The PDK used here is IHP SG13G2 with a modified .lib file: the timing, capacitance and power values were changed, while the .lef, .gds and wire RC files are unchanged. All results below are for the modified .lib, and differ from what the original PDK gives.

[config.mk]
export PLATFORM = ihp-sg13g2
export DESIGN_NAME = dmem_port_arbiter
export DESIGN_NICKNAME = d
export VERILOG_FILES = /design/src/rtl/dmem_port_arbiter.sv
export SDC_FILE = /design/constraint.sdc
export NUM_CORES = 1
export LEC_CHECK = 0
export BUFFER_PORTS_ARGS = -buffer_cell sg13g2_buf_2
export CAP_MARGIN = 20
export CORE_MARGIN = 20
export CORE_UTILIZATION = 33
export CTS_CLUSTER_SIZE = 7
export DETAILED_ROUTE_END_ITERATION = 8
export GPL_TIMING_DRIVEN = 0
export LIB_FILES = /design/modified/sg13g2_stdcell_typ_1p20V_25C.lib
export MAX_ROUTING_LAYER = Metal4
export PLACE_DENSITY = 0.83
export SLEW_MARGIN = 10
export SYNTH_ARGS = -nofsm -noshare
export SYNTH_HDL_FRONTEND = slang
export SYNTH_SLANG_ARGS = --single-unit
[constraint.sdc]
create_clock -name clk -period 0.8 [get_ports clk]
set_input_delay 0.08 -clock clk [delete_from_list [all_inputs] [get_ports clk]]
set_output_delay 0.08 -clock clk [all_outputs]
set_load 0.005 [all_outputs]
[src/rtl/dmem_port_arbiter.sv]
// dmem_port_arbiter
//   Shares the single-port data memory between the CPU load/store path and an
//   external requester (loader / debug / DMA). The CPU wins by default; a
//   starvation counter forces EXT in after STARVE_LIMIT denied cycles, and a
//   locked burst lets EXT keep the port for up to MAX_BURST beats.
//
// Ports
//   clk, reset                 clock (rising edge), async active-low reset
//   cpu_req/we/addr/wdata      CPU request side
//   cpu_gnt, cpu_stall         CPU issued this cycle / CPU denied (PC hold)
//   cpu_rvalid, cpu_rdata      CPU load return, one cycle after issue
//   ext_req/we/lock/addr/wdata EXT request side (lock = keep port next beat)
//   ext_gnt                    EXT issued this cycle
//   ext_rvalid, ext_rdata      EXT read return, one cycle after issue
//   mem_addr/wdata/w_en/read_en  to dmem
//   mem_rdata                  from dmem, valid one cycle after read issue
//
// States
//   state      | meaning
//   CPU_PRI    | default: CPU first, EXT when CPU idle; counts EXT starvation
//   EXT_FORCED | EXT starved too long: EXT owns the port this cycle
//   EXT_BURST  | EXT holds the port for locked beats, up to MAX_BURST
module dmem_port_arbiter #(
    parameter int AW           = 30,
    parameter int DW           = 32,
    parameter int STARVE_LIMIT = 4,
    parameter int MAX_BURST    = 8
) (
    input  logic          clk,
    input  logic          reset,
    input  logic          cpu_req,
    input  logic          cpu_we,
    input  logic [AW-1:0] cpu_addr,
    input  logic [DW-1:0] cpu_wdata,
    output logic          cpu_gnt,
    output logic          cpu_stall,
    output logic          cpu_rvalid,
    output logic [DW-1:0] cpu_rdata,
    input  logic          ext_req,
    input  logic          ext_we,
    input  logic          ext_lock,
    input  logic [AW-1:0] ext_addr,
    input  logic [DW-1:0] ext_wdata,
    output logic          ext_gnt,
    output logic          ext_rvalid,
    output logic [DW-1:0] ext_rdata,
    output logic [AW-1:0] mem_addr,
    output logic [DW-1:0] mem_wdata,
    output logic          mem_w_en,
    output logic          mem_read_en,
    input  logic [DW-1:0] mem_rdata
);

    localparam int SW = $clog2(STARVE_LIMIT + 1);
    localparam int BW = $clog2(MAX_BURST + 1);
    localparam logic [SW-1:0] STARVE_MAX = SW'(STARVE_LIMIT);
    localparam logic [BW-1:0] BURST_MAX  = BW'(MAX_BURST);
    // A one-beat burst limit means a locked beat never needs the burst state.
    localparam logic BURST_OK = (MAX_BURST > 1);

    typedef enum logic [1:0] {
        CPU_PRI    = 2'd0,
        EXT_FORCED = 2'd1,
        EXT_BURST  = 2'd2
    } state_t;

    state_t        state, state_nxt;
    logic [SW-1:0] starve_cnt, starve_nxt;
    logic [BW-1:0] beat_cnt, beat_nxt, beat_inc;
    logic          cpu_sel, ext_sel;
    logic          rd_valid_q, rd_owner_q;

    always_ff @(posedge clk or negedge reset) begin
        if (!reset) begin
            state      <= CPU_PRI;
            starve_cnt <= '0;
            beat_cnt   <= '0;
            rd_valid_q <= 1'b0;
            rd_owner_q <= 1'b0;
        end else begin
            state      <= state_nxt;
            starve_cnt <= starve_nxt;
            beat_cnt   <= beat_nxt;
            rd_valid_q <= (cpu_sel & ~cpu_we) | (ext_sel & ~ext_we);
            rd_owner_q <= ext_sel;
        end
    end

    always_comb begin
        state_nxt  = state;
        starve_nxt = starve_cnt;
        beat_nxt   = beat_cnt;
        beat_inc   = beat_cnt + BW'(1);
        cpu_sel    = 1'b0;
        ext_sel    = 1'b0;
        case (state)
            CPU_PRI: begin
                beat_nxt = '0;
                if (cpu_req)      cpu_sel = 1'b1;
                else if (ext_req) ext_sel = 1'b1;

                if (ext_req && !ext_sel) begin
                    if (starve_cnt != STARVE_MAX) starve_nxt = starve_cnt + SW'(1);
                end else begin
                    starve_nxt = '0;
                end

                if (starve_nxt == STARVE_MAX) begin
                    state_nxt = EXT_FORCED;
                end else if (ext_sel && ext_lock && BURST_OK) begin
                    state_nxt = EXT_BURST;
                    beat_nxt  = BW'(1);
                end
            end
            EXT_FORCED: begin
                starve_nxt = '0;
                beat_nxt   = '0;
                state_nxt  = CPU_PRI;
                if (ext_req) begin
                    ext_sel = 1'b1;
                    if (ext_lock && BURST_OK) begin
                        state_nxt = EXT_BURST;
                        beat_nxt  = BW'(1);
                    end
                end else begin
                    // EXT went away while being forced in; don't waste the cycle.
                    cpu_sel = cpu_req;
                end
            end
            EXT_BURST: begin
                starve_nxt = '0;
                if (ext_req) begin
                    ext_sel  = 1'b1;
                    beat_nxt = beat_inc;
                    if (!ext_lock || beat_inc == BURST_MAX) begin
                        state_nxt = CPU_PRI;
                        beat_nxt  = '0;
                    end
                end else begin
                    cpu_sel   = cpu_req;
                    state_nxt = CPU_PRI;
                    beat_nxt  = '0;
                end
            end
            default: begin
                state_nxt  = CPU_PRI;
                starve_nxt = '0;
                beat_nxt   = '0;
            end
        endcase
    end

    // Grants are forced low while reset is held so dmem sees no access even
    // though the state register already sits in CPU_PRI. The registered read
    // tracking uses the ungated selects; those flops are held in reset anyway.
    assign cpu_gnt   = cpu_sel & reset;
    assign ext_gnt   = ext_sel & reset;
    assign cpu_stall = cpu_req & ~cpu_gnt;

    always_comb begin
        mem_addr    = '0;
        mem_wdata   = '0;
        mem_w_en    = 1'b0;
        mem_read_en = 1'b0;
        if (cpu_gnt) begin
            mem_addr    = cpu_addr;
            mem_wdata   = cpu_wdata;
            mem_w_en    = cpu_we;
            mem_read_en = ~cpu_we;
        end else if (ext_gnt) begin
            mem_addr    = ext_addr;
            mem_wdata   = ext_wdata;
            mem_w_en    = ext_we;
            mem_read_en = ~ext_we;
        end
    end

    assign cpu_rvalid = rd_valid_q & ~rd_owner_q;
    assign ext_rvalid = rd_valid_q &  rd_owner_q;
    assign cpu_rdata  = cpu_rvalid ? mem_rdata : '0;
    assign ext_rdata  = ext_rvalid ? mem_rdata : '0;

endmodule

[ihp-sg13g2_excerpts/config.mk]
# From ihp-sg13g2/config.mk (excerpt)
# The design's config.mk overrides what is set with ?=.
export DONT_USE_CELLS += \
sg13g2_lgcp_1 \
sg13g2_sighold \
sg13g2_slgcp_1 \
sg13g2_dfrbp_2
export IO_PLACER_V ?= Metal2
export IO_PLACER_H ?= Metal3
export MIN_ROUTING_LAYER    ?= Metal2
export MAX_ROUTING_LAYER    ?= Metal5
[ihp-sg13g2_excerpts/tech.lef]
# From ihp-sg13g2/lef/sg13g2_tech.lef (excerpt)
LAYER Metal2
  TYPE ROUTING ;
  DIRECTION VERTICAL ;
  PITCH 0.48 ;
  WIDTH 0.20 ;
END Metal2
LAYER Metal3
  TYPE ROUTING ;
  DIRECTION HORIZONTAL ;
  PITCH 0.42 ;
  WIDTH 0.20 ;
END Metal3
LAYER Metal4
  TYPE ROUTING ;
  DIRECTION VERTICAL ;
  PITCH 0.48 ;
  WIDTH 0.20 ;
END Metal4
LAYER Metal5
  TYPE ROUTING ;
  DIRECTION HORIZONTAL ;
  PITCH 0.42 ;
  WIDTH 0.20 ;
END Metal5
# From ihp-sg13g2/lef/sg13g2_stdcell.lef (excerpt)
SITE CoreSite
  CLASS CORE ;
  SIZE 0.48 BY 3.78 ;
END CoreSite
[ihp-sg13g2_excerpts/setRC.tcl]
# From ihp-sg13g2/setRC.tcl (excerpt)
# Resistance in kohm and capacitance in pF, per um of wire. Final timing uses extracted values instead.
set_layer_rc -layer Metal2 -resistance 2.53519E-03 -capacitance 1.69121E-04
set_layer_rc -layer Metal3 -resistance 1.54329E-03 -capacitance 1.82832E-04
set_layer_rc -layer Metal4 -resistance 6.31424E-04 -capacitance 1.66454E-04
set_layer_rc -layer Metal5 -resistance 6.84051E-04 -capacitance 8.57431E-05
set_wire_rc -signal -resistance 2.07259E-03 -capacitance 1.73072E-04
set_wire_rc -clock -resistance 2.48603E-03 -capacitance 1.44812E-04
[ihp-sg13g2_excerpts/modified/cells.lib]
/* modified .lib: these are not the original PDK's values */
/* An excerpt, not the whole library; the values are the modified ones that the flow read. Cells:
   for some kinds of gate, the type with the most total area after synthesis of run 1. It also
   covers part of the worst setup path after layout of run 1. Delay tables are given for some arcs
   of that path, cut to the rows and columns near its slews and loads. Of an arc's conditions, only
   those that set its delay on the path are kept. Further tables are examples, with their first few
   index points only. Other cells, attributes and tables are omitted. */
/* /design/modified/sg13g2_stdcell_typ_1p20V_25C.lib (modified) */
library (sg13g2_stdcell_typ_1p20V_25C) {
  delay_model : table_lookup;
  capacitive_load_unit (1,pf);
  leakage_power_unit : "1pW";
  time_unit : "1ns";
  voltage_unit : "1V";
  nom_voltage : 1.2;
  power_lut_template (POWER_7x7ds1) {
    variable_1 : input_transition_time;
    variable_2 : total_output_net_capacitance;
  }
  lu_table_template (TIMING_DELAY_7x7ds1) {
    variable_1 : input_net_transition;
    variable_2 : total_output_net_capacitance;
  }
  power_lut_template (passive_POWER_7x1ds1) {
    variable_1 : input_transition_time;
  }
  cell (sg13g2_a21oi_1) {
    area : 9.072;
    cell_leakage_power : 131.649;
    pin (Y) {
      direction : "output";
      function : "!((A1*A2)+B1)";
      timing () {
        related_pin : "A1";
        timing_sense : negative_unate;
        timing_type : combinational;
        cell_rise (TIMING_DELAY_7x7ds1) {
          index_1 ("0.0186, 0.0966");
          index_2 ("0.001, 0.0234, 0.039");
          values ( \
            "0.0248624, 0.0947126, 0.14243", \
            "0.0385033, 0.111916, 0.159858" \
          );
        }
      }
    }
    pin (A1) {
      direction : "input";
      capacitance : 0.00262211;
    }
    pin (A2) {
      direction : "input";
      capacitance : 0.00265306;
    }
    pin (B1) {
      direction : "input";
      capacitance : 0.00250411;
    }
  }
  cell (sg13g2_and2_1) {
    area : 9.072;
    cell_leakage_power : 108.712;
    pin (X) {
      direction : "output";
      function : "(A*B)";
      timing () {
        related_pin : "A";
        timing_sense : positive_unate;
        timing_type : combinational;
        cell_rise (TIMING_DELAY_7x7ds1) {
          index_1 ("0.0186, 0.0966");
          index_2 ("0.001, 0.0234");
          values ( \
            "0.0563529, 0.11482", \
            "0.0837141, 0.143008" \
          );
        }
      }
      internal_power () {
        related_pin : "B";
        rise_power (POWER_7x7ds1) {
          index_1 ("0.0186, 0.0966, 0.174");
          index_2 ("0.001, 0.0234");
          values ( \
            "0.00739004, 0.00777066", \
            "0.00715689, 0.00749761", \
            "0.00711442, 0.00739844" \
          );
        }
      }
    }
    pin (A) {
      direction : "input";
      capacitance : 0.00266969;
    }
    pin (B) {
      direction : "input";
      capacitance : 0.00266293;
    }
  }
  cell (sg13g2_buf_16) {
    area : 45.36;
    pin (X) {
      direction : "output";
      function : "A";
      timing () {
        related_pin : "A";
        timing_sense : positive_unate;
        timing_type : combinational;
        cell_fall (TIMING_DELAY_7x7ds1) {
          index_1 ("0.0186, 0.0966");
          index_2 ("0.001, 0.3744");
          values ( \
            "0.0372425, 0.0764404", \
            "0.0590926, 0.0990539" \
          );
        }
      }
    }
    pin (A) {
      direction : "input";
      capacitance : 0.0141514;
    }
  }
  cell (sg13g2_buf_4) {
    area : 14.5152;
    pin (X) {
      direction : "output";
      function : "A";
      timing () {
        related_pin : "A";
        timing_sense : positive_unate;
        timing_type : combinational;
        cell_fall (TIMING_DELAY_7x7ds1) {
          index_1 ("0.0186, 0.0966, 0.174");
          index_2 ("0.001, 0.0936");
          values ( \
            "0.0368423, 0.0747211", \
            "0.0589086, 0.0973824", \
            "0.0734698, 0.113174" \
          );
        }
      }
    }
    pin (A) {
      direction : "input";
      capacitance : 0.00307278;
    }
  }
  cell (sg13g2_buf_8) {
    area : 23.5872;
    cell_leakage_power : 457.175;
    pin (X) {
      direction : "output";
      function : "A";
    }
    pin (A) {
      direction : "input";
      capacitance : 0.0071096;
    }
  }
  cell (sg13g2_dfrbpq_1) {
    area : 48.9888;
    cell_leakage_power : 653.46;
    pin (Q) {
      direction : "output";
      function : "IQ";
    }
    pin (CLK) {
      direction : "input";
      capacitance : 0.00213265;
      internal_power () {
        rise_power (passive_POWER_7x1ds1) {
          index_1 ("0.0186, 0.0966");
          values ( \
            "0.0184482, 0.017803" \
          );
        }
      }
    }
    pin (D) {
      direction : "input";
      capacitance : 0.00109311;
    }
    pin (RESET_B) {
      direction : "input";
      capacitance : 0.00391673;
    }
    ff (IQ,IQN) {
      clear : "RESET_B'";
      clocked_on : "CLK";
      next_state : "D";
    }
  }
  cell (sg13g2_dfrbpq_2) {
    area : 50.8032;
    pin (Q) {
      direction : "output";
      function : "IQ";
      timing () {
        related_pin : "CLK";
        timing_sense : non_unate;
        timing_type : rising_edge;
        cell_fall (TIMING_DELAY_7x7ds1) {
          index_1 ("0.0186, 0.0966");
          index_2 ("0.001, 0.0468, 0.078");
          values ( \
            "0.0967417, 0.132918, 0.153252", \
            "0.118536, 0.154671, 0.175027" \
          );
        }
      }
    }
    pin (CLK) {
      direction : "input";
      capacitance : 0.00213988;
    }
    pin (D) {
      direction : "input";
      capacitance : 0.00109593;
    }
    pin (RESET_B) {
      direction : "input";
      capacitance : 0.00395065;
    }
    ff (IQ,IQN) {
      clear : "RESET_B'";
      clocked_on : "CLK";
      next_state : "D";
    }
  }
  cell (sg13g2_inv_1) {
    area : 5.4432;
    cell_leakage_power : 71.8236;
    pin (Y) {
      direction : "output";
      function : "!(A)";
      timing () {
        related_pin : "A";
        timing_sense : negative_unate;
        timing_type : combinational;
        cell_rise (TIMING_DELAY_7x7ds1) {
          index_1 ("0.0186, 0.0966, 0.174");
          index_2 ("0.001, 0.0234");
          values ( \
            "0.0156292, 0.0645216", \
            "0.0302734, 0.096808", \
            "0.0375891, 0.122383" \
          );
        }
      }
    }
    pin (A) {
      direction : "input";
      capacitance : 0.00266673;
    }
  }
  cell (sg13g2_nand2_1) {
    area : 7.2576;
    cell_leakage_power : 64.184;
    pin (Y) {
      direction : "output";
      function : "!(A*B)";
    }
    pin (A) {
      direction : "input";
      capacitance : 0.00227988;
    }
    pin (B) {
      direction : "input";
      capacitance : 0.00235271;
    }
  }
  cell (sg13g2_nand3_1) {
    area : 9.072;
    pin (Y) {
      direction : "output";
      function : "!(A*B*C)";
      timing () {
        related_pin : "A";
        timing_sense : negative_unate;
        timing_type : combinational;
        cell_fall (TIMING_DELAY_7x7ds1) {
          index_1 ("0.0186, 0.0966, 0.174");
          index_2 ("0.001, 0.0234, 0.039");
          values ( \
            "0.0325079, 0.13338, 0.202246", \
            "0.0513712, 0.16064, 0.229899", \
            "0.0633686, 0.186723, 0.257353" \
          );
        }
      }
    }
    pin (A) {
      direction : "input";
      capacitance : 0.00227502;
    }
    pin (B) {
      direction : "input";
      capacitance : 0.0023775;
    }
    pin (C) {
      direction : "input";
      capacitance : 0.00235354;
    }
  }
  cell (sg13g2_nor2_1) {
    area : 7.2576;
    cell_leakage_power : 56.388;
    pin (Y) {
      direction : "output";
      function : "!(A+B)";
      timing () {
        related_pin : "A";
        timing_sense : negative_unate;
        timing_type : combinational;
        cell_rise (TIMING_DELAY_7x7ds1) {
          index_1 ("0.0186, 0.0966, 0.174");
          index_2 ("0.001, 0.0234, 0.039");
          values ( \
            "0.0339778, 0.140063, 0.212784", \
            "0.0531446, 0.165272, 0.238238", \
            "0.0635591, 0.187269, 0.261165" \
          );
        }
      }
    }
    pin (A) {
      direction : "input";
      capacitance : 0.0026758;
    }
    pin (B) {
      direction : "input";
      capacitance : 0.00256877;
    }
  }
  cell (sg13g2_o21ai_1) {
    area : 9.072;
    cell_leakage_power : 173.497;
    pin (Y) {
      direction : "output";
      function : "!((A1+A2)*B1)";
      timing () {
        related_pin : "B1";
        timing_sense : negative_unate;
        timing_type : combinational;
        when : "(!A1 * A2)";
        cell_rise (TIMING_DELAY_7x7ds1) {
          index_1 ("0.0186, 0.0966");
          index_2 ("0.001, 0.0234");
          values ( \
            "0.0212312, 0.084129", \
            "0.0404935, 0.119277" \
          );
        }
      }
      internal_power () {
        related_pin : "B1";
        rise_power (POWER_7x7ds1) {
          index_1 ("0.0186, 0.0966");
          index_2 ("0.001, 0.0234");
          values ( \
            "0.00165709, 0.00215961", \
            "0.00150703, 0.00192866" \
          );
        }
      }
    }
    pin (A1) {
      direction : "input";
      capacitance : 0.00370871;
    }
    pin (A2) {
      direction : "input";
      capacitance : 0.00367466;
    }
    pin (B1) {
      direction : "input";
      capacitance : 0.00353059;
    }
  }
  cell (sg13g2_or2_1) {
    area : 9.072;
    cell_leakage_power : 159.704;
    pin (X) {
      direction : "output";
      function : "(A+B)";
      timing () {
        related_pin : "A";
        timing_sense : positive_unate;
        timing_type : combinational;
        cell_rise (TIMING_DELAY_7x7ds1) {
          index_1 ("0.0186, 0.0966");
          index_2 ("0.001, 0.0234, 0.039");
          values ( \
            "0.047348, 0.102766, 0.13925", \
            "0.0785655, 0.134424, 0.170952" \
          );
        }
      }
    }
    pin (A) {
      direction : "input";
      capacitance : 0.00269094;
    }
    pin (B) {
      direction : "input";
      capacitance : 0.00250386;
    }
  }
  cell (sg13g2_xnor2_1) {
    area : 14.5152;
    cell_leakage_power : 165.552;
    pin (Y) {
      direction : "output";
      function : "!(A^B)";
      timing () {
        related_pin : "A";
        timing_sense : non_unate;
        timing_type : combinational;
        cell_rise (TIMING_DELAY_7x7ds1) {
          index_1 ("0.0186, 0.0966, 0.174");
          index_2 ("0.001, 0.0234");
          values ( \
            "0.0440608, 0.150996", \
            "0.0663696, 0.177052", \
            "0.0802282, 0.199557" \
          );
        }
      }
    }
    pin (A) {
      direction : "input";
      capacitance : 0.00460987;
    }
    pin (B) {
      direction : "input";
      capacitance : 0.00417241;
    }
  }
}
# results with the modified .lib
### Word level (Yosys, flattened, before mapping)

Index checks and enable logic that the tools add are counted.

* $add $sub $neg: 2
* bitwise gates (word level): 12
* equality and inequality tests: 7
* multiplexer cells: 35
* reduce and logical (&&, ||, !) cells: 8

Operator list (number)
* 2-to-1 mux 32 bit: 4
* 2-to-1 mux 30 bit: 2
* 2-to-1 mux 1 bit: 13
* 2-to-1 mux 2 bit: 6
* 2-to-1 mux 3 bit: 4
* case mux 4 bit (3 select lines): 1
* != test 3 bit (second input constant): 3
* 2-to-1 mux 4 bit: 2
* AND 1 bit: 7
* case mux 2 bit (3 select lines): 1
* adder 4 x 1 -> 4 bit (second input constant): 1
* equality test 4 bit (second input constant): 1
* NOT 1 bit: 4
* case mux 1 bit (2 select lines): 2
* adder 3 x 1 -> 3 bit (second input constant): 1
* equality test 3 bit (second input constant): 1
* equality test 2 x 1 -> 1 bit (second input constant): 1
* equality test 2 bit (second input constant): 1
* logical AND 1 bit: 2
* zero test 1 bit: 2
* zero test 2 bit: 1
* AND reduction 2 bit: 1
* OR reduction 2 bit: 1
* logical OR 1 bit: 1
* bitwise OR 1 bit: 1

* input port bits: 163
* logic and storage cells: 69
* bits in registers: 11

### Longest topological paths before layout

Gate-level depths: netlist of run 1.

* word-level depth: 10
* depth in mapped cells: 6
* mapped depth without buffers: 4

### Worst setup path before layout of run 1

OpenSTA, ideal clock, no wires.

* path type: register -> output
* from: register state[0]
* to: output port mem_addr[11]
* arrival time: 494 ps
* path slack: 226 ps
* buffers on the path: 2
* cell stages (with the launch flop): 7
* data required time: 720 ps
* cells stage by stage: dfrbpq_1 -> nor2b_1 -> o21ai_1 -> nand3_1 -> buf_4 -> buf_8 -> o21ai_1

* longest elaborated chain between the ends: 6
* elaborated cells on any way between the ends: 10
* classes of those cells: 2 x eq/ne; 4 x mux; 2 x bitwise; 2 x reduce/logical

RTL lines
* start, declared: line 67 `state_t state, state_nxt;`
* start signal, assigned: line 81 `state <= state_nxt;`
* equality test 2 bit / equality test 2 x 1 -> 1 bit (equally long branches): line 96 `case (state)`
* OR reduction 2 bit (no line)
* case mux 1 bit (2 select lines): line 96
* AND 1 bit: line 157 `assign ext_gnt = ext_sel & reset;`
* 2-to-1 mux 30 bit: line 170 `end else if (ext_gnt) begin`
* 2-to-1 mux 30 bit *: line 165 `if (cpu_gnt) begin`
* end, declared: line 47 `output logic [AW-1:0] mem_addr,`

Mark *: on every way between the ends. The rest lies on a longest branch, timed or not.

### Worst setup path in the final report of run 1

* from: register state[0]
* to: output port mem_wdata[15]

* longest elaborated chain between the ends: 6
* elaborated cells on any way between the ends: 10
* classes of those cells: 2 x eq/ne; 4 x mux; 2 x bitwise; 2 x reduce/logical

RTL lines
* equality test 2 bit / equality test 2 x 1 -> 1 bit (equally long branches): line 96
* OR reduction 2 bit (no line)
* case mux 1 bit (2 select lines): line 96
* AND 1 bit: line 157
* 2-to-1 mux 32 bit: line 170
* 2-to-1 mux 32 bit *: line 165
* end, declared: line 48 `output logic [DW-1:0] mem_wdata,`

Marked as above.

### Use of the excerpt's cells after synthesis of run 1

Instances and area
* o21ai_1: number 67, area of all instances 607.8 um^2
* and2_1: number 66, area of all instances 598.8 um^2
* dfrbpq_1: number 11, area of all instances 538.9 um^2
* nand2_1: number 70, area of all instances 508.0 um^2
* inv_1: number 64, area of all instances 348.4 um^2
* buf_8: number 5, area of all instances 117.9 um^2
* nor2_1: number 8, area of all instances 58.1 um^2
* a21oi_1: number 4, area of all instances 36.3 um^2
* xnor2_1: number 2, area of all instances 29.0 um^2
* nand3_1: number 3, area of all instances 27.2 um^2
* or2_1: number 3, area of all instances 27.2 um^2
* buf_4: number 1, area of all instances 14.5 um^2
* types not in the excerpt (8): number 29, area of all instances 254.0 um^2
* total: number 333, area of all instances 3166.1 um^2

### Cell delays on the worst setup path of the routed design of run 1

Loads are pin plus wire capacitance. Wire resistance can move a delay away from a plain table lookup.

* path type: register -> output
* launch clock arrival: 0.0926 ns

Arc by arc
* dfrbpq_2: timing arc CLK -> Q, edges rise -> fall, input wire delay 0.0000 ns, input transition 0.0207 ns, fanout 5, load 0.0207 pF, cell delay 0.1127 ns, arrival at the output 0.2053 ns
* nand2b_1: timing arc A_N -> Y, edges fall -> fall, input wire delay 0.0004 ns, input transition 0.0258 ns, fanout 2, load 0.0104 pF, cell delay 0.0785 ns, arrival at the output 0.2842 ns
* o21ai_1: timing arc B1 -> Y, edges fall -> rise, input wire delay 0.0001 ns, input transition 0.0537 ns, fanout 2, load 0.0085 pF, cell delay 0.0533 ns, arrival at the output 0.3376 ns
* nand3_1: timing arc A -> Y, edges rise -> fall, input wire delay 0.0001 ns, input transition 0.0938 ns, fanout 2, load 0.0068 pF, cell delay 0.0791 ns, arrival at the output 0.4168 ns
* buf_4: timing arc A -> X, edges fall -> fall, input wire delay 0.0001 ns, input transition 0.0650 ns, fanout 2, load 0.0187 pF, cell delay 0.0572 ns, arrival at the output 0.4740 ns
* buf_16: timing arc A -> X, edges fall -> fall, input wire delay 0.0002 ns, input transition 0.0176 ns, fanout 8, load 0.0678 pF, cell delay 0.0437 ns, arrival at the output 0.5180 ns
* buf_16: timing arc A -> X, edges fall -> fall, input wire delay 0.0006 ns, input transition 0.0164 ns, fanout 2, load 0.0270 pF, cell delay 0.0393 ns, arrival at the output 0.5579 ns
* buf_16: timing arc A -> X, edges fall -> fall, input wire delay 0.0004 ns, input transition 0.0123 ns, fanout 8, load 0.0332 pF, cell delay 0.0388 ns, arrival at the output 0.5971 ns
* buf_1: timing arc A -> X, edges fall -> fall, input wire delay 0.0002 ns, input transition 0.0128 ns, fanout 1, load 0.0060 pF, cell delay 0.0369 ns, arrival at the output 0.6343 ns
* o21ai_1: timing arc A2 -> Y, edges fall -> rise, input wire delay 0.0001 ns, input transition 0.0163 ns, fanout 1, load 0.0030 pF, cell delay 0.0579 ns, arrival at the output 0.6922 ns
* buf_2: timing arc A -> X, edges rise -> rise, input wire delay 0.0000 ns, input transition 0.0525 ns, fanout 1, load 0.0104 pF, cell delay 0.0511 ns, arrival at the output 0.7434 ns

* arrival time: 0.7435 ns
* data required time: 0.7200 ns
* path slack: -0.0235 ns

# results with the modified .lib
==> reports/results.ini, run 1 <==
[status]
status = finished with violations
violations = negative setup slack

[final_layout]
synthToLayoutAreaGrowth_pct = 107.6
final_core_util = 0.7137
drive_gt1_frac = 0.4941
final_cell_area_sq_mm = 0.006572
instances_no_fill = 674
layout.cells.most_common = buf_2
fillers = 481
antenna_cells = 0
nets = 838
multi_input_comb_area_sq_mm = 0.002048
seq_area_sq_um = 542.5
mostFrequentLayoutCells = buf_2 (305), nand2_1 (68), o21ai_1 (67), and2_1 (66), inv_1 (64)

[die]
die-area_sq_mm = 0.01903
ios = 296
die_width_um = 138.0
start_util = 0.3438
num_rows = 25
coreArea_sq_mm = 0.009208
well_tap_count = 0
die_h_um = 138.0

[global_routing]
grtUsageTotal = 0.1672
antenna_found_initial = 0
grt.metal4_usage = 0
grt_overflow = 0
grt_max_degree = 9
grt_pass1_wl_um = 24680
grt_use_metal3 = 0.2232
grtUsagemetal2 = 0.2595
first_global_vias = 3046
grt_most_used_layer = Metal2

[synth]
synth_area_sq_mm = 0.003166
yosysWarningCount = 1
ys_types = 20
avgSynthCellArea_sq_um = 9.508
synth_seq_area_share = 0.1702
synthCells = 333
synth_fp_nets = 496
ys_ff_latch = 11

[clock_network]
cts_tree = done
cts_sinks = 11
clkLatencyLatePin_ns = 0.09
numCtsBuffers = 3
cts_root_buffer = buf_4
cts_hold_buf = 0
clk_pin_slew_worst_paths_ns = 0.02
ctsHtreeMaxLevel = 1
clock_path_buffers = 2

[routing]
routed_wl_um = 18080
avgRoutedWirePerCell_um = 26.82
vias = 3245
initialDrtViolationCount = 246
ant_nets = 0
vias_per_cell = 4.815
first_pass_iters = 5
drcViolationCount = 0

[pwr]
totalPowerFinal_mw = 2.823
p_per_area_mw_per_mm2 = 429.5
ir_drop_mv = 3.898
p_leak_nw = 203.5

[timing]
drv_slew = 0
rsz0062_at_grt = yes
finClkSkew_ns = 0.001190
period_minus_slack_ns = 0.8235
worst_pin_slew_ns = 0.1269
setup_tns_ns = -0.09325
timing.final.ws_setup_ns = -0.02354
max_freq_mhz = 1214
hold_viol_final = 0
maxSlewHeadroom = 0.9494
finalCritPeriodShare = 1.029
fanout_violations = 0
finalSetupViolations = 12

[worst_setup_path]
worst_path_max_delay_cell = dfrbpq_2
crit_buf_inv = 6
crit_chain = nand2b_1, o21ai_1, nand3_1, buf_4, buf_16, buf_16, buf_16, buf_1, o21ai_1, buf_2
cp-end-kind = output pin
crit_family = buffers and inverters
max_stage_delay_ns = 0.11
worstSetupPathType = reg -> out
crit_arrival_ns = 0.74
crit_fanout = 8
cp-start-kind = flop
cp_common_cell = buf_16
critPathRequiredTime_ns = 0.72

[place]
dp.cells = 650
placed_area_sq_mm = 0.006002
io_buffers = 295
hpwlAfterDp_um = 16050
finalWeightedCongestion = 0.9090

[hold_path]
hold_path_class = in -> reg

[run]
drv_cap = 0

==> Yosys cell counts (all sizes together) <==
cell    number  area share
nor3         1      0.0029
nor2b        5       0.014
a21o         1      0.0040
xor2         2      0.0092
nand3        3      0.0086
buf         22       0.079
and2        66        0.19
nand2       70        0.16
nand2b       3      0.0086
inv         64        0.11
or2          3      0.0086
dfrbpq      11        0.17
a21oi        4       0.011
xnor2        2      0.0092
nor2         8       0.018
nand3b       1      0.0040
o21ai       67        0.19
==> worst min-delay path: cells and delay by family <==
family / cells / cell delay (ns)
AND/OR/NAND/NOR: 1 / 0.04
buffers and inverters: 1 / 0.03
AO/OA/AOI/OAI: 1 / 0.02
==> stage by stage <==
| stage | worst slack [ns] | hold slack [ns] |
|---|---|---|
| after global placement | 0.06234 | 0.1551 |
| after CTS | 0.0006567 | 0.09090 |
| after global routing | -0.06899 | 0.09365 |
| after detailed placement | -0.1337 | 0.1573 |
| after floorplan | 0.2264 | 0.1342 |
| final | -0.02354 | 0.09230 |
==> final timing paths <==
| check | startpoint | to | slack [ns] | cells past startpoint |
|---|---|---|---|---|
| min reg2reg | beat_cnt[3] | beat_cnt[3] | 0.16 | 2 |
| max | state[0] | mem_wdata[15] | -0.02 | 10 |
| max reg2reg | state[0] | state[0] | 0.06 | 13 |
| max in group asynchronous | reset | state[0] | 0.62 | 2 |
| min in group asynchronous | reset | state[1] | 0.10 | 1 |
| min | ext_lock | beat_cnt[0] | 0.09 | 3 |
==> power by group <==
group / switching, mW / internal (mW)
sequential: 0.00831 / 1.28
combinational: 0.460 / 0.771
clock: 0.0974 / 0.203
total: 0.566 / 2.26
==> sequential cells by signal, indices dropped and copies added (netlist names) <==
name	count
starve_cnt	3
rd_valid_q	1
state	2
beat_cnt	4
rd_owner_q	1
==> cell families (layout without fill, tap and decap cells) <==
| logic type | after synthesis | count (layout) | synth area share |
|---|---|---|---|
| buf+inv | 86 | 427 | 0.1891 |
| simple gates | 160 | 160 | 0.4149 |
| xor+xnor | 4 | 4 | 0.01834 |
| flops | 11 | 11 | 0.1702 |
| compound gates | 72 | 72 | 0.2074 |
==> layout make-up <==
type / count / share of cell area
Timing Repair Buffer: 337 / 0.4989
Multi-Input combinational cell: 236 / 0.3117
Sequential cell: 11 / 0.08255
Inverter: 64 / 0.05301
Buffer: 22 / 0.04583
Clock buffer: 4 / 0.008007
==> per-layer routing <==
layer	up-vias	wire length, um
Metal3	134	9749
Metal5	-	0
Metal1	1689	-
Metal2	1422	7622
Metal4	0	703
==> repair_timing <==
action | CTS | global route
resized for setup | 36 | 17
pin swaps | 6 | 11
gates cloned | 0 | 0
setup buffers | 15 | 9
setup endpoints to repair | 61 | 56
Power figures use the tool's default switching activity.
==> run 2: changes to the inputs <==
- SETUP_SLACK_MARGIN: not set -> 0.1
- TNS_END_PERCENT: not set -> 20
- clock period: 0.8 -> 0.9 ns (I/O delays scaled with it)
# results with the modified .lib
==> reports/results.ini, run 2 (synthesized netlist as in run 1, its figures left out) <==
[final_layout]
synthToLayoutAreaGrowth_pct = 108.3  ; was 107.6%
nets = 839  ; was 838
layout.cells.most_common = buf_2  ; unchanged
mostFrequentLayoutCells = buf_2 (302), nand2_1 (70), o21ai_1 (67), and2_1 (66), inv_1 (64)  ; was buf_2 (305), nand2_1 (68), o21ai_1 (67), and2_1 (66), inv_1 (64)
antenna_cells = 0  ; unchanged
drive_gt1_frac = 0.4889  ; was 0.4941
largest_reg_flops = 4  ; unchanged
regMostFlops = beat_cnt  ; unchanged
top_regs = beat_cnt (4), starve_cnt (3), state (2)  ; unchanged

[pwr]
combPwrFrac = 0.437  ; was 0.436
totalPowerFinal_mw = 2.511  ; was 2.823 mW
ir_drop_mv = 3.460  ; was 3.898 mV
clkPwrFrac = 0.107  ; about the same
seqPwrFrac = 0.457  ; about the same
p_per_area_mw_per_mm2 = 380.8  ; was 429.5 mW/mm^2
p_switching_uw = 500.8  ; was 566.0 uW
p_leak_nw = 202.7  ; was 203.5 nW
switching_share = 0.1994  ; was 0.2005
p_int_mw = 2.010  ; was 2.257 mW

[timing]
timing.final.ws_setup_ns = 0.08406  ; was -0.02354 ns
max_freq_mhz = 1226
fanout_violations = 0  ; unchanged
period_minus_slack_ns = 0.8159
maxSlewHeadroom = 0.9569  ; was 0.9494
rsz0062_at_grt = yes  ; unchanged
finalSetupViolations = 0  ; was 12
finClkSkew_ns = 0.001110  ; was 0.001190 ns
hold_viol_final = 0  ; unchanged
worst_pin_slew_ns = 0.1081  ; was 0.1269 ns
whs_ns = 0.1021  ; was 0.09230 ns
drv_slew = 0  ; unchanged
finalCritPeriodShare = 0.9066

[routing]
initialDrtViolationCount = 191  ; was 246
avgRoutedWirePerCell_um = 26.55  ; was 26.82 um
drcViolationCount = 0  ; unchanged
vias = 3228  ; was 3245
first_pass_iters = 4  ; was 5
vias_per_cell = 4.782  ; was 4.815
ant_nets = 0  ; unchanged
routed_wl_um = 17920  ; was 18080 um

[worst_setup_path]
worstSetupPathType = reg -> out  ; unchanged
crit_arrival_ns = 0.73  ; was 0.74 ns
worst_path_max_delay_cell = dfrbpq_2  ; unchanged
r2r_start = state[0]  ; unchanged
cp-start-kind = flop  ; unchanged
cp-end-kind = output pin  ; unchanged
crit_chain = nor2b_2, o21ai_1, nand3_1, buf_4, buf_16, buf_8, buf_16, o21ai_1, buf_2  ; was nand2b_1, o21ai_1, nand3_1, buf_4, buf_16, buf_16, buf_16, buf_1, o21ai_1, buf_2
cp-startpoint = state[0]  ; unchanged
crit_fanout = 8  ; unchanged
max_stage_delay_ns = 0.12  ; was 0.11 ns
critPathRequiredTime_ns = 0.81  ; was 0.72 ns

[clock_network]
clkLatencyLatePin_ns = 0.09  ; about the same
cts_hold_buf = 0  ; unchanged
cts_tree = done  ; unchanged
clock_path_buffers = 2  ; unchanged
cts_root_buffer = buf_4  ; unchanged
cts_sinks = 11  ; unchanged
numCtsBuffers = 3  ; unchanged
clk_pin_slew_worst_paths_ns = 0.02  ; about the same
ctsHtreeMaxLevel = 1  ; unchanged

[global_routing]
antenna_found_initial = 0  ; unchanged
grt_use_metal3 = 0.2239  ; was 0.2232
first_global_vias = 3063  ; was 3046
grtUsagemetal2 = 0.2566  ; was 0.2595
grt_overflow = 0  ; unchanged
grt_pass1_wl_um = 24680  ; unchanged
grt.metal4_usage = 0.001709  ; was 0
grtUsageTotal = 0.1671  ; was 0.1672
grt_most_used_layer = Metal2  ; unchanged
grt_max_degree = 9  ; unchanged

[die]
die_h_um = 138.0  ; unchanged
num_rows = 25  ; unchanged
die_width_um = 138.0  ; unchanged
start_util = 0.3438  ; unchanged
well_tap_count = 0  ; unchanged
coreArea_sq_mm = 0.009208  ; unchanged
die-area_sq_mm = 0.01903  ; unchanged
ios = 296  ; unchanged

[hold_path]
min-delay-start = ext_lock  ; unchanged
hold_path_class = in -> reg  ; unchanged

[place]
dp_slack_ns = -0.05367  ; was -0.1337 ns
io_buffers = 295  ; unchanged
hpwlAfterDp_um = 16050  ; unchanged
finalWeightedCongestion = 0.9090  ; unchanged

[run]
drv_cap = 0  ; unchanged

[status]
status = complete, no violations  ; was finished with violations

run 2: critical path: cells and delay by family (launching register included):
family          cells  cell delay, ns
compound gates      2            0.17
buf+inv             5            0.24
simple gates        2            0.11
flops               1            0.12
run 2: path summary, 6_finish.rpt:
path / endpoint / slack [ns] / depth (start not counted)
worst max-delay path: mem_wdata[27] / 0.08 / 9
worst min-delay path: state[1] / 0.10 / 3
worst max register to register: state[0] / 0.08 / 16
worst min register to register: beat_cnt[3] / 0.17 / 2
max in group asynchronous: state[0] / 0.68 / 3
min in group asynchronous: beat_cnt[3] / 0.15 / 2
run 2: metrics by stage:
| stage | TNS (ns) | util | std cells | cell area, sq um |
|---|---|---|---|---|
| after floorplan | 0 | - | 333 | 3166 |
| after global placement | 0 | 0.6345 | 628 | 5842 |
| after detailed placement | -1.463 | 0.6518 | 650 | 6002 |
| after CTS | 0 | 0.7084 | 672 | 6523 |
| after global routing | 0 | 0.7163 | 675 | 6595 |
| final | 0 | 0.7163 | 675 | 6595 |
run 2: area by class of cell:
cell class,count,area (sq um)
Buffer,22,319.3
Clock buffer,4,52.62
Fill cell,474,2613
Inverter,64,348.4
Multi-Input combinational cell,236,2048
Sequential cell,11,542.5
Timing Repair Buffer,338,3284
run 2: what timing repair did:
action | 4_1_cts | 5_1_grt
endpoints found under the hold margin | 0 | 0
resized for setup | 43 | 7
cloned | 0 | 0
endpoints found under the setup margin | 61 | 60
pin swaps | 7 | 9
setup buffers | 18 | 3
run 2: layer usage:
metal / routed length (um) / vias up
Metal1: - / 1690
Metal5: 0 / -
Metal3: 9720 / 105
Metal2: 7643 / 1433
Metal4: 559 / 0
run 2: power groups by stage:
stage	logic [mW]	clock network, mW	registers (mW)
after floorplan	0.309	0	1.15
after global placement	0.912	0	1.15
after detailed placement	0.962	0	1.15
after CTS	1.07	0.272	1.15
after global routing	1.17	0.292	1.15
final	1.10	0.268	1.15
